**config.mk**
```make
export PLATFORM = ihp-sg13g2
export DESIGN_NAME = uivtc_pip_mixer
export DESIGN_NICKNAME = d
export VERILOG_FILES = /design/src/rtl/uivtc_pkg.sv /design/src/rtl/uivtc_pip_edge.sv /design/src/rtl/uivtc_pip_mixer.sv
export SDC_FILE = /design/constraint.sdc
export NUM_CORES = 1
export LEC_CHECK = 0
export ABC_AREA = 1
export BUFFER_PORTS_ARGS = -buffer_cell sg13g2_buf_2
export CAP_MARGIN = 10
export CORE_UTILIZATION = 35
export CTS_CLUSTER_DIAMETER = 80
export DETAILED_ROUTE_END_ITERATION = 6
export REMOVE_ABC_BUFFERS = 1
export SKIP_CTS_REPAIR_TIMING = 1
export SLEW_MARGIN = 20
export SYNTH_ARGS = -nofsm -noshare
export SYNTH_HDL_FRONTEND = slang
export SYNTH_SLANG_ARGS = --single-unit
```
**constraint.sdc**
```tcl
create_clock -name I_pip_clk -period 1.1 [get_ports I_pip_clk]
set_input_delay 0.165 -clock I_pip_clk [delete_from_list [all_inputs] [get_ports I_pip_clk]]
set_output_delay 0.165 -clock I_pip_clk [all_outputs]
set_load 0.01 [all_outputs]
```
**src/rtl/uivtc_pkg.sv**
```systemverilog
// Shared types for the VTC picture-in-picture mixer: FSM states, pixel-select
// codes and the RGB888 width.
package uivtc_pkg;

  localparam int RGB_W = 24;

  typedef enum logic [1:0] {
    WAIT_VS = 2'd0,
    RUN     = 2'd1,
    DROP    = 2'd2
  } state_t;

  typedef enum logic [1:0] {
    SEL_BG     = 2'd0,
    SEL_PIP    = 2'd1,
    SEL_FILL   = 2'd2,
    SEL_BORDER = 2'd3
  } pix_sel_t;

  function automatic logic [7:0] sat_inc8(input logic [7:0] val);
    return (val == 8'hFF) ? 8'hFF : val + 8'd1;
  endfunction

endpackage

```
**src/rtl/uivtc_pip_edge.sv**
```systemverilog
// Registered rising-edge detector: o_rise is the combinational edge,
// o_pulse the same edge delayed by one register stage.
module uivtc_pip_edge (
  input  logic i_clk,
  input  logic i_rstn,
  input  logic i_sig,
  output logic o_rise,
  output logic o_pulse
);

  logic r_prev;
  logic r_pulse;

  assign o_rise  = i_sig & ~r_prev;
  assign o_pulse = r_pulse;

  // previous-value register and delayed edge pulse
  always_ff @(posedge i_clk or negedge i_rstn) begin
    if (!i_rstn) begin
      r_prev  <= 1'b0;
      r_pulse <= 1'b0;
    end else begin
      r_prev  <= i_sig;
      r_pulse <= o_rise;
    end
  end

endmodule

```
**src/rtl/uivtc_pip_mixer.sv**
```systemverilog
// Picture-in-picture compositor behind the VTC: two-stage pipeline with FIFO
// underflow recovery. Optional window outline enabled by UIVTC_PIP_BORDER_EN.
import uivtc_pkg::*;

module uivtc_pip_mixer #(
  parameter int                PIP_W        = 640,
  parameter int                PIP_H        = 480,
  parameter logic [RGB_W-1:0]  FILL_COLOR   = 24'h000000,
  parameter logic [RGB_W-1:0]  BORDER_COLOR = 24'hFFFFFF
) (
  input  logic             I_pip_clk,
  input  logic             I_pip_rstn,
  input  logic             I_vs,
  input  logic             I_hs,
  input  logic             I_de,
  input  logic             I_pip_de,
  input  logic [RGB_W-1:0] I_bg_data,
  output logic             O_fifo_rd,
  input  logic [RGB_W-1:0] I_fifo_data,
  input  logic             I_fifo_empty,
  output logic             O_vs,
  output logic             O_hs,
  output logic             O_de,
  output logic [RGB_W-1:0] O_data,
  output logic             O_frame_start,
  output logic             O_underflow,
  output logic [7:0]       O_err_cnt
);

  state_t           r_state;
  state_t           w_state_nxt;
  state_t           w_state_run;
  pix_sel_t         w_sel;
  logic             w_rd;
  logic             w_uf;
  logic             w_vs_rise;
  logic             w_frame_start;
  logic             w_border;

  logic             r_vs1, r_hs1, r_de1;
  logic [RGB_W-1:0] r_bg1;
  pix_sel_t         r_sel1;

  logic             r_vs2, r_hs2, r_de2;
  logic [RGB_W-1:0] r_data2;
  logic             r_underflow;
  logic [7:0]       r_err_cnt;

  uivtc_pip_edge u_vs_edge (
    .i_clk   (I_pip_clk),
    .i_rstn  (I_pip_rstn),
    .i_sig   (I_vs),
    .o_rise  (w_vs_rise),
    .o_pulse (w_frame_start)
  );

`ifdef UIVTC_PIP_BORDER_EN
  localparam logic [11:0] COL_LAST = 12'(PIP_W - 1);
  localparam logic [11:0] ROW_LAST = 12'(PIP_H - 1);

  logic [11:0] r_col;
  logic [11:0] r_row;

  assign w_border = (r_col == 12'd0) || (r_col == COL_LAST) ||
                    (r_row == 12'd0) || (r_row == ROW_LAST);

  // window column/row position, restarted at every frame
  always_ff @(posedge I_pip_clk or negedge I_pip_rstn) begin
    if (!I_pip_rstn) begin
      r_col <= 12'd0;
      r_row <= 12'd0;
    end else if (w_vs_rise) begin
      r_col <= 12'd0;
      r_row <= 12'd0;
    end else if (I_pip_de) begin
      if (r_col == COL_LAST) begin
        r_col <= 12'd0;
        r_row <= (r_row == ROW_LAST) ? 12'd0 : r_row + 12'd1;
      end else begin
        r_col <= r_col + 12'd1;
      end
    end
  end
`else
  // A degenerate zero-size window is all outline; any real geometry has none.
  assign w_border = (PIP_W == 0) || (PIP_H == 0);
`endif

  // next state, FIFO pop, underflow detect and pixel-select code
  always_comb begin
    w_state_run = r_state;
    w_uf        = 1'b0;
    case (r_state)
      RUN: begin
        if (I_pip_de && I_fifo_empty) begin
          w_uf        = 1'b1;
          w_state_run = DROP;
        end else begin
          w_state_run = RUN;
        end
      end
      WAIT_VS: w_state_run = WAIT_VS;
      DROP:    w_state_run = DROP;
      default: w_state_run = WAIT_VS;
    endcase
    w_state_nxt = w_vs_rise ? RUN : w_state_run;
    w_rd        = (r_state == RUN) && I_pip_de && !I_fifo_empty;
    if (!I_pip_de) begin
      w_sel = SEL_BG;
    end else if (w_border) begin
      w_sel = SEL_BORDER;
    end else if (w_rd) begin
      w_sel = SEL_PIP;
    end else begin
      w_sel = SEL_FILL;
    end
  end

  assign O_fifo_rd = w_rd;

  // state register
  always_ff @(posedge I_pip_clk or negedge I_pip_rstn) begin
    if (!I_pip_rstn) begin
      r_state <= WAIT_VS;
    end else begin
      r_state <= w_state_nxt;
    end
  end

  // stage 1: timing, background and select code
  always_ff @(posedge I_pip_clk or negedge I_pip_rstn) begin
    if (!I_pip_rstn) begin
      r_vs1  <= 1'b0;
      r_hs1  <= 1'b0;
      r_de1  <= 1'b0;
      r_bg1  <= 24'h000000;
      r_sel1 <= SEL_BG;
    end else begin
      r_vs1  <= I_vs;
      r_hs1  <= I_hs;
      r_de1  <= I_de;
      r_bg1  <= I_bg_data;
      r_sel1 <= w_sel;
    end
  end

  // stage 2: the popped word arrives now, so the final mux lives here
  always_ff @(posedge I_pip_clk or negedge I_pip_rstn) begin
    if (!I_pip_rstn) begin
      r_vs2   <= 1'b0;
      r_hs2   <= 1'b0;
      r_de2   <= 1'b0;
      r_data2 <= 24'h000000;
    end else begin
      r_vs2 <= r_vs1;
      r_hs2 <= r_hs1;
      r_de2 <= r_de1;
      if (!r_de1) begin
        r_data2 <= 24'h000000;
      end else begin
        case (r_sel1)
          SEL_PIP:    r_data2 <= I_fifo_data;
          SEL_FILL:   r_data2 <= FILL_COLOR;
          SEL_BORDER: r_data2 <= BORDER_COLOR;
          default:    r_data2 <= r_bg1;
        endcase
      end
    end
  end

  // sticky underflow flag and saturating per-frame error count
  always_ff @(posedge I_pip_clk or negedge I_pip_rstn) begin
    if (!I_pip_rstn) begin
      r_underflow <= 1'b0;
      r_err_cnt   <= 8'd0;
    end else if (w_uf) begin
      r_underflow <= 1'b1;
      r_err_cnt   <= sat_inc8(r_err_cnt);
    end
  end

  assign O_vs          = r_vs2;
  assign O_hs          = r_hs2;
  assign O_de          = r_de2;
  assign O_data        = r_data2;
  assign O_frame_start = w_frame_start;
  assign O_underflow   = r_underflow;
  assign O_err_cnt     = r_err_cnt;

endmodule

```
==> results_dict.tcl, run 1 <==
set metrics [dict create \
    ctsLongestPathBuffers 2 \
    r2r_cells 6 \
    synth_top_area_share 0.7491 \
    start_util 0.3612 \
    start_kind "primary input" \
    cts_num_sinks 68 \
    rrSetupSlack_ns 0.12 \
    critical_path_arrival_ns 0.92 \
    coreArea_um2 12310 \
    clk_latency_ns 0.33 \
    powerDensity_nw_per_um2 958.5 \
    finish.net_count 418 \
    ir_drop_mv 10.15 \
    final.min_clock_period_ns 1.085 \
    syn_to_final_growth_pct 43.74 \
    place_inst 312 \
    hold-path-cell-count 3 \
    grt_pass1_wl_um 13780 \
    die_h_um 147.7 \
    finalWorstSetupSlack_ns 0.01550 \
    crit_fanout 3 \
    violations "fanout limit" \
    nFillCells 703 \
    drc 0 \
    cp_slowest_stage_delay_ns 0.36 \
    grt_pass1_vias 1968 \
    ys_seq_area_frac 0.7491 \
    drv_fanout 1 \
    layoutNonFillerInstCount 373 \
    drive_above_1_share 0.3298 \
    rsz0062_at_grt "yes" \
    vias 1863 \
    synth_commonest_cells "68 x dfrbpq_1, 26 x nor2_1, 25 x a21oi_1, 25 x nor3_1, 18 x nand2_1" \
    synthFlopType "dfrbpq_1" \
    hp-class "primary input to flop" \
    place.gp.congestion 0.5441 \
    grt_overflow 0 \
    period_share 0.9859 \
    hold_viol 0 \
    track_usage 0.05882 \
    antenna_cells 0 \
    drv_slew 0 \
    root_buffer "buf_4" \
    totalWireLength_um 9230 \
    crit_required_ns 0.94 \
    cp-end-kind "primary output" \
    tritoncts "done" \
    synth.most_common_cell "dfrbpq_1" \
    power_frac_comb 0.106 \
    syn_inst 203 \
    num_rows 29 \
    drt-pass1-iter-count 4 \
    crit_top_cell "buf_2" \
    p_sw_w 0.001077 \
    drv_cap 0 \
    finalSetupTns_ns 0 \
    wl_per_cell_um 24.75 \
    ios 93 \
    p_clk_frac 0.293 \
    syn-cell-area_um2 4447 \
    drt-vias-per-instance 4.995 \
    die_w_um 147.7 \
    p_total_w 0.006127 \
    pre_cts_ws_ns 0.08729 \
    nWellTaps 0 \
    yosys_warnings 1 \
    portBuffers 92 \
    yosys.cell_types.count 19 \
    slowest_stage "dlygate4sd3_1" \
    synth-seq-cells 68 \
    synth_area_per_cell_um2 21.91 \
    power.internal_w 0.005050 \
    status "complete, but fails checks" \
    leakage_nw 412.4 \
    worstSetupPathType "primary input to primary output" \
    numCtsBuffers 17 \
    synth_area_leaders "dfrbpq_1 75%, a21oi_1 5.1%, nor3_1 5.1%" \
    netlist.top_cell.by_area "dfrbpq_1" \
    grt_start_max_net_pins 17 \
    detailed_place_hpwl_um 6899 \
    worst_clock_skew_ns 0.004984 \
    sequentialPowerShare 0.601 \
    tightest_slew_ns 0.2125 \
    postRouteAntennaNets 0 \
    relSlewSlack 0.9153 \
    antenna_found_initial 0 \
    cts.reportedPaths.clkPinSlew_ns 0.03 \
    path_cells "dlygate4sd3_1 > buf_2 > nor3_2 > buf_2" \
    setup_viol 0 \
    fin_util 0.5192 \
    die-area_um2 21820 \
    max_freq_mhz 922.1 \
    drt_iter0_markers 48 \
    htree_levels 4 \
    power_switching_share 0.1757 \
]
path summary, 6_finish.rpt:
path,endpoint,from
worst max-delay path,O_fifo_rd,I_fifo_empty
worst min-delay path,O_data[4],I_fifo_data[4]
worst max register to register,O_err_cnt[5],O_err_cnt[0]
worst min register to register,O_hs,r_hs1
max in group asynchronous,r_bg1[14],I_pip_rstn
min in group asynchronous,O_underflow,I_pip_rstn
final cells by class:
type,count,area (µm²),share of cell area
Sequential cell,68,3331,0.5211
Timing Repair Buffer,150,1546,0.2418
Multi-Input combinational cell,113,985.2,0.1541
Clock buffer,17,391.9,0.06131
Inverter,13,72.58,0.01135
Clock inverter,12,65.32,0.01022
sequential cells by signal, summed over array words and instances (netlist names):
| name | cells |
|---|---|
| O_data | 24 |
| O_de | 1 |
| O_err_cnt | 8 |
| O_hs | 1 |
| O_underflow | 1 |
| O_vs | 1 |
| r_bg1 | 24 |
| r_de1 | 1 |
| r_hs1 | 1 |
| r_sel1 | 2 |
| r_state | 2 |
| u_vs_edge.o_pulse | 1 |
| u_vs_edge.r_prev | 1 |
layout by cell type (no fill, tap or decap):
cell type      count
a21oi_1           25
buf_1             22
nand2_2            3
inv_1             24
o21ai_1            2
xor2_1             1
nor2_2             2
nand3_1            3
xnor2_1            1
buf_4              1
inv_2              1
or2_2              1
buf_2             97
dfrbpq_1          68
nor3_2             2
a21o_1             1
nor2b_1            1
buf_8             16
nor3_1            24
nand2b_1           3
nand2_1           18
nor2_1            26
dlygate4sd3_1     31
worst max-delay path: cells and delay by family:
family	cells	cell delay, ns
buffers and inverters	3	0.59
AND/OR/NAND/NOR	1	0.17
per-stage QoR:
step                hold WS, ns  area [µm²]
floorplan                0.1836        4382
global route           0.003498        6392
detailed placement       0.1911        5414
global placement         0.1838        5414
CTS                    -0.09378        5871
finish                  0.02647        6392
cell families (layout without fill, tap and decap cells):
kind of cell           Yosys count  count (layout)  synth area share
AO/OA/AOI/OAI                   28              28           0.05794
XOR/XNOR                         2               2          0.006528
buffers and inverters           22             192           0.03101
flip-flops                      68              68            0.7491
AND/OR/NAND/NOR                 83              83            0.1554
metal layers:
metal | vias to the layer above | routed length (µm) | part of all wire | track usage
Metal3 | 8 | 3971 | 0.43 | 0.09773
Metal1 | 1050 | - | - | -
Metal5 | - | 0 | 0 | 0
Metal2 | 805 | 5237 | 0.57 | 0.1425
Metal4 | 0 | 21 | 0.0023 | 0
power by group through the flow:
| stage | Combinational, W | Sequential [W] | Clock [W] |
|---|---|---|---|
| after floorplan | 0.000217 | 0.00374 | 0 |
| after global placement | 0.000572 | 0.00370 | 0 |
| after detailed placement | 0.000582 | 0.00371 | 0 |
| after CTS | 0.000585 | 0.00368 | 0.00184 |
| after global routing | 0.000724 | 0.00370 | 0.00197 |
| final | 0.000650 | 0.00368 | 0.00180 |
Note: power is estimated with default switching activity, not from simulation.
==> run 2: changes to the inputs <==
--- a/config.mk
+++ b/config.mk
@@ -7,10 +7,10 @@
 export LEC_CHECK = 0
 export ABC_AREA = 1
 export BUFFER_PORTS_ARGS = -buffer_cell sg13g2_buf_2
-export CAP_MARGIN = 10
 export CORE_UTILIZATION = 35
 export CTS_CLUSTER_DIAMETER = 80
 export DETAILED_ROUTE_END_ITERATION = 6
+export RECOVER_POWER = 50
 export REMOVE_ABC_BUFFERS = 1
 export SKIP_CTS_REPAIR_TIMING = 1
 export SLEW_MARGIN = 20
==> run 2 against run 1 <==
  * Critical path depth did not move
  * Clock power barely moved
  * Total power barely moved
  * Critical path type unchanged
  * Sequential power barely moved
  * Sequential cell count did not move
  * The run still ends with fanout limit unresolved
  * Die area did not move
  * Via count fell by 0.11%
  * Hold slack got worse by 0.0011 ns
==> results_dict.tcl, run 2 (synthesis gave the netlist of run 1 again) <==
set metrics [dict create \
    status "complete, but fails checks" \
    violations "fanout limit" \
    nFillCells 706 \
    die-area_um2 21820 \
    p_sw_w 0.001080 \
    layout_common_cells "88 x buf_2, 68 x dfrbpq_1, 31 x dlygate4sd3_1, 31 x buf_1, 26 x nor2_1" \
    worstSetupPathType "primary input to primary output" \
    routed-wl-metal4_um 26 \
    crit_required_ns 0.94 \
    ctsLongestPathBuffers 2 \
    portBuffers 92 \
    power_frac_comb 0.105 \
    nWellTaps 0 \
    start_util 0.3612 \
    track_usage 0.05882 \
    place.gp.congestion 0.5441 \
    powerDensity_nw_per_um2 960.9 \
    hp-class "primary input to flop" \
    drive_above_1_share 0.3056 \
    power.internal_w 0.005046 \
    cp-end-kind "primary output" \
    drt-pass1-iter-count 4 \
    drt_iter0_markers 44 \
    htree_levels 4 \
    tritoncts "done" \
    clk_latency_ns 0.33 \
    power_switching_share 0.1762 \
    fin_util 0.5178 \
    setup_viol 0 \
    layoutNonFillerInstCount 373 \
    drc 0 \
    finish.net_count 418 \
    grt_pass1_vias 1968 \
    antenna_found_initial 0 \
    coreArea_um2 12310 \
    start_kind "primary input" \
    ir_drop_mv 7.242 \
    relSlewSlack 0.9020 \
    sequentialPowerShare 0.601 \
    die_w_um 147.7 \
    period_share 0.9780 \
    detailed_place_hpwl_um 6899 \
    crit_fanout 3 \
    cts_num_sinks 68 \
    wl_per_cell_um 24.73 \
    p_clk_frac 0.294 \
    postRouteAntennaNets 0 \
    root_buffer "buf_4" \
    drv_cap 0 \
    numCtsBuffers 17 \
    drv_slew 0 \
    hold_viol 0 \
    drv_fanout 1 \
    totalWireLength_um 9223 \
    final.min_clock_period_ns 1.076 \
    wl_metal3_um 3958 \
    grt_start_max_net_pins 17 \
    syn_to_final_growth_pct 43.37 \
    mostFrequentLayoutCell "buf_2" \
    wl_metal2_um 5239 \
    cts.reportedPaths.clkPinSlew_ns 0.03 \
    antenna_cells 0 \
    place_inst 312 \
    tightest_slew_ns 0.2457 \
    top_layer_used "Metal4" \
    rsz0062_at_grt "yes" \
    num_rows 29 \
    grt_overflow 0 \
    drt-vias-per-instance 4.989 \
    grt_pass1_wl_um 13780 \
    critical_path_arrival_ns 0.91 \
    worst_clock_skew_ns 0.005264 \
    leakage_nw 412.5 \
    ios 93 \
    vias 1861 \
    max_freq_mhz 929.5 \
    die_h_um 147.7 \
]
-- run 2: cell type report --
cell class | count | area (µm²) | area share
inverter | 13 | 72.58 | 0.01138
timing repair buffer | 150 | 1530 | 0.2399
clock buffer | 17 | 391.9 | 0.06147
clock inverter | 12 | 65.32 | 0.01024
multi-input combinational | 113 | 985.2 | 0.1545
sequential | 68 | 3331 | 0.5225
-- run 2: path summary, 6_finish.rpt --
| kind | depth (start not counted) | startpoint | endpoint | slack, ns |
|---|---|---|---|---|
| max | 4 | I_fifo_empty | O_fifo_rd | 0.02 |
| min | 3 | I_fifo_data[4] | O_data[4] | 0.03 |
| max reg2reg | 6 | O_err_cnt[0] | O_err_cnt[5] | 0.12 |
| min reg2reg | 0 | r_hs1 | O_hs | 0.19 |
| max in group asynchronous | 3 | I_pip_rstn | r_bg1[3] | 0.44 |
| min in group asynchronous | 1 | I_pip_rstn | r_state[0] | 0.12 |
-- run 2: power groups by stage --
stage | clock network (W) | registers, W | logic [W]
floorplan | 0 | 0.00374 | 0.000217
global placement | 0 | 0.00370 | 0.000572
detailed placement | 0 | 0.00371 | 0.000582
CTS | 0.00184 | 0.00368 | 0.000585
global route | 0.00197 | 0.00370 | 0.000721
finish | 0.00180 | 0.00368 | 0.000646
-- run 2: worst max-delay path, cell delays in order --
cell           delay [ns]
dlygate4sd3_1        0.36
buf_2                0.09
nor3_2               0.16
buf_2                0.13
-- run 2: metrics by stage --
step / hold slack, ns / total power, W / instance area, µm² / TNS [ns] / setup WS (ns)
CTS: -0.09378 / 0.006111 / 5871 / -0.05917 / -0.05917
global placement: 0.1838 / 0.004275 / 5414 / 0 / 0.1711
detailed placement: 0.1911 / 0.004293 / 5414 / 0 / 0.08729
global route: 0.003498 / 0.006390 / 6376 / -0.05576 / -0.05576
floorplan: 0.1836 / 0.003959 / 4382 / -1.013 / -0.04220
finish: 0.02536 / 0.006126 / 6376 / 0 / 0.02418
-- run 2: metal layers --
metal | GRT usage | up-vias
Metal5 | 0 | -
Metal4 | 0 | 0
Metal3 | 0.09773 | 8
Metal2 | 0.1425 | 802
Metal1 | - | 1051
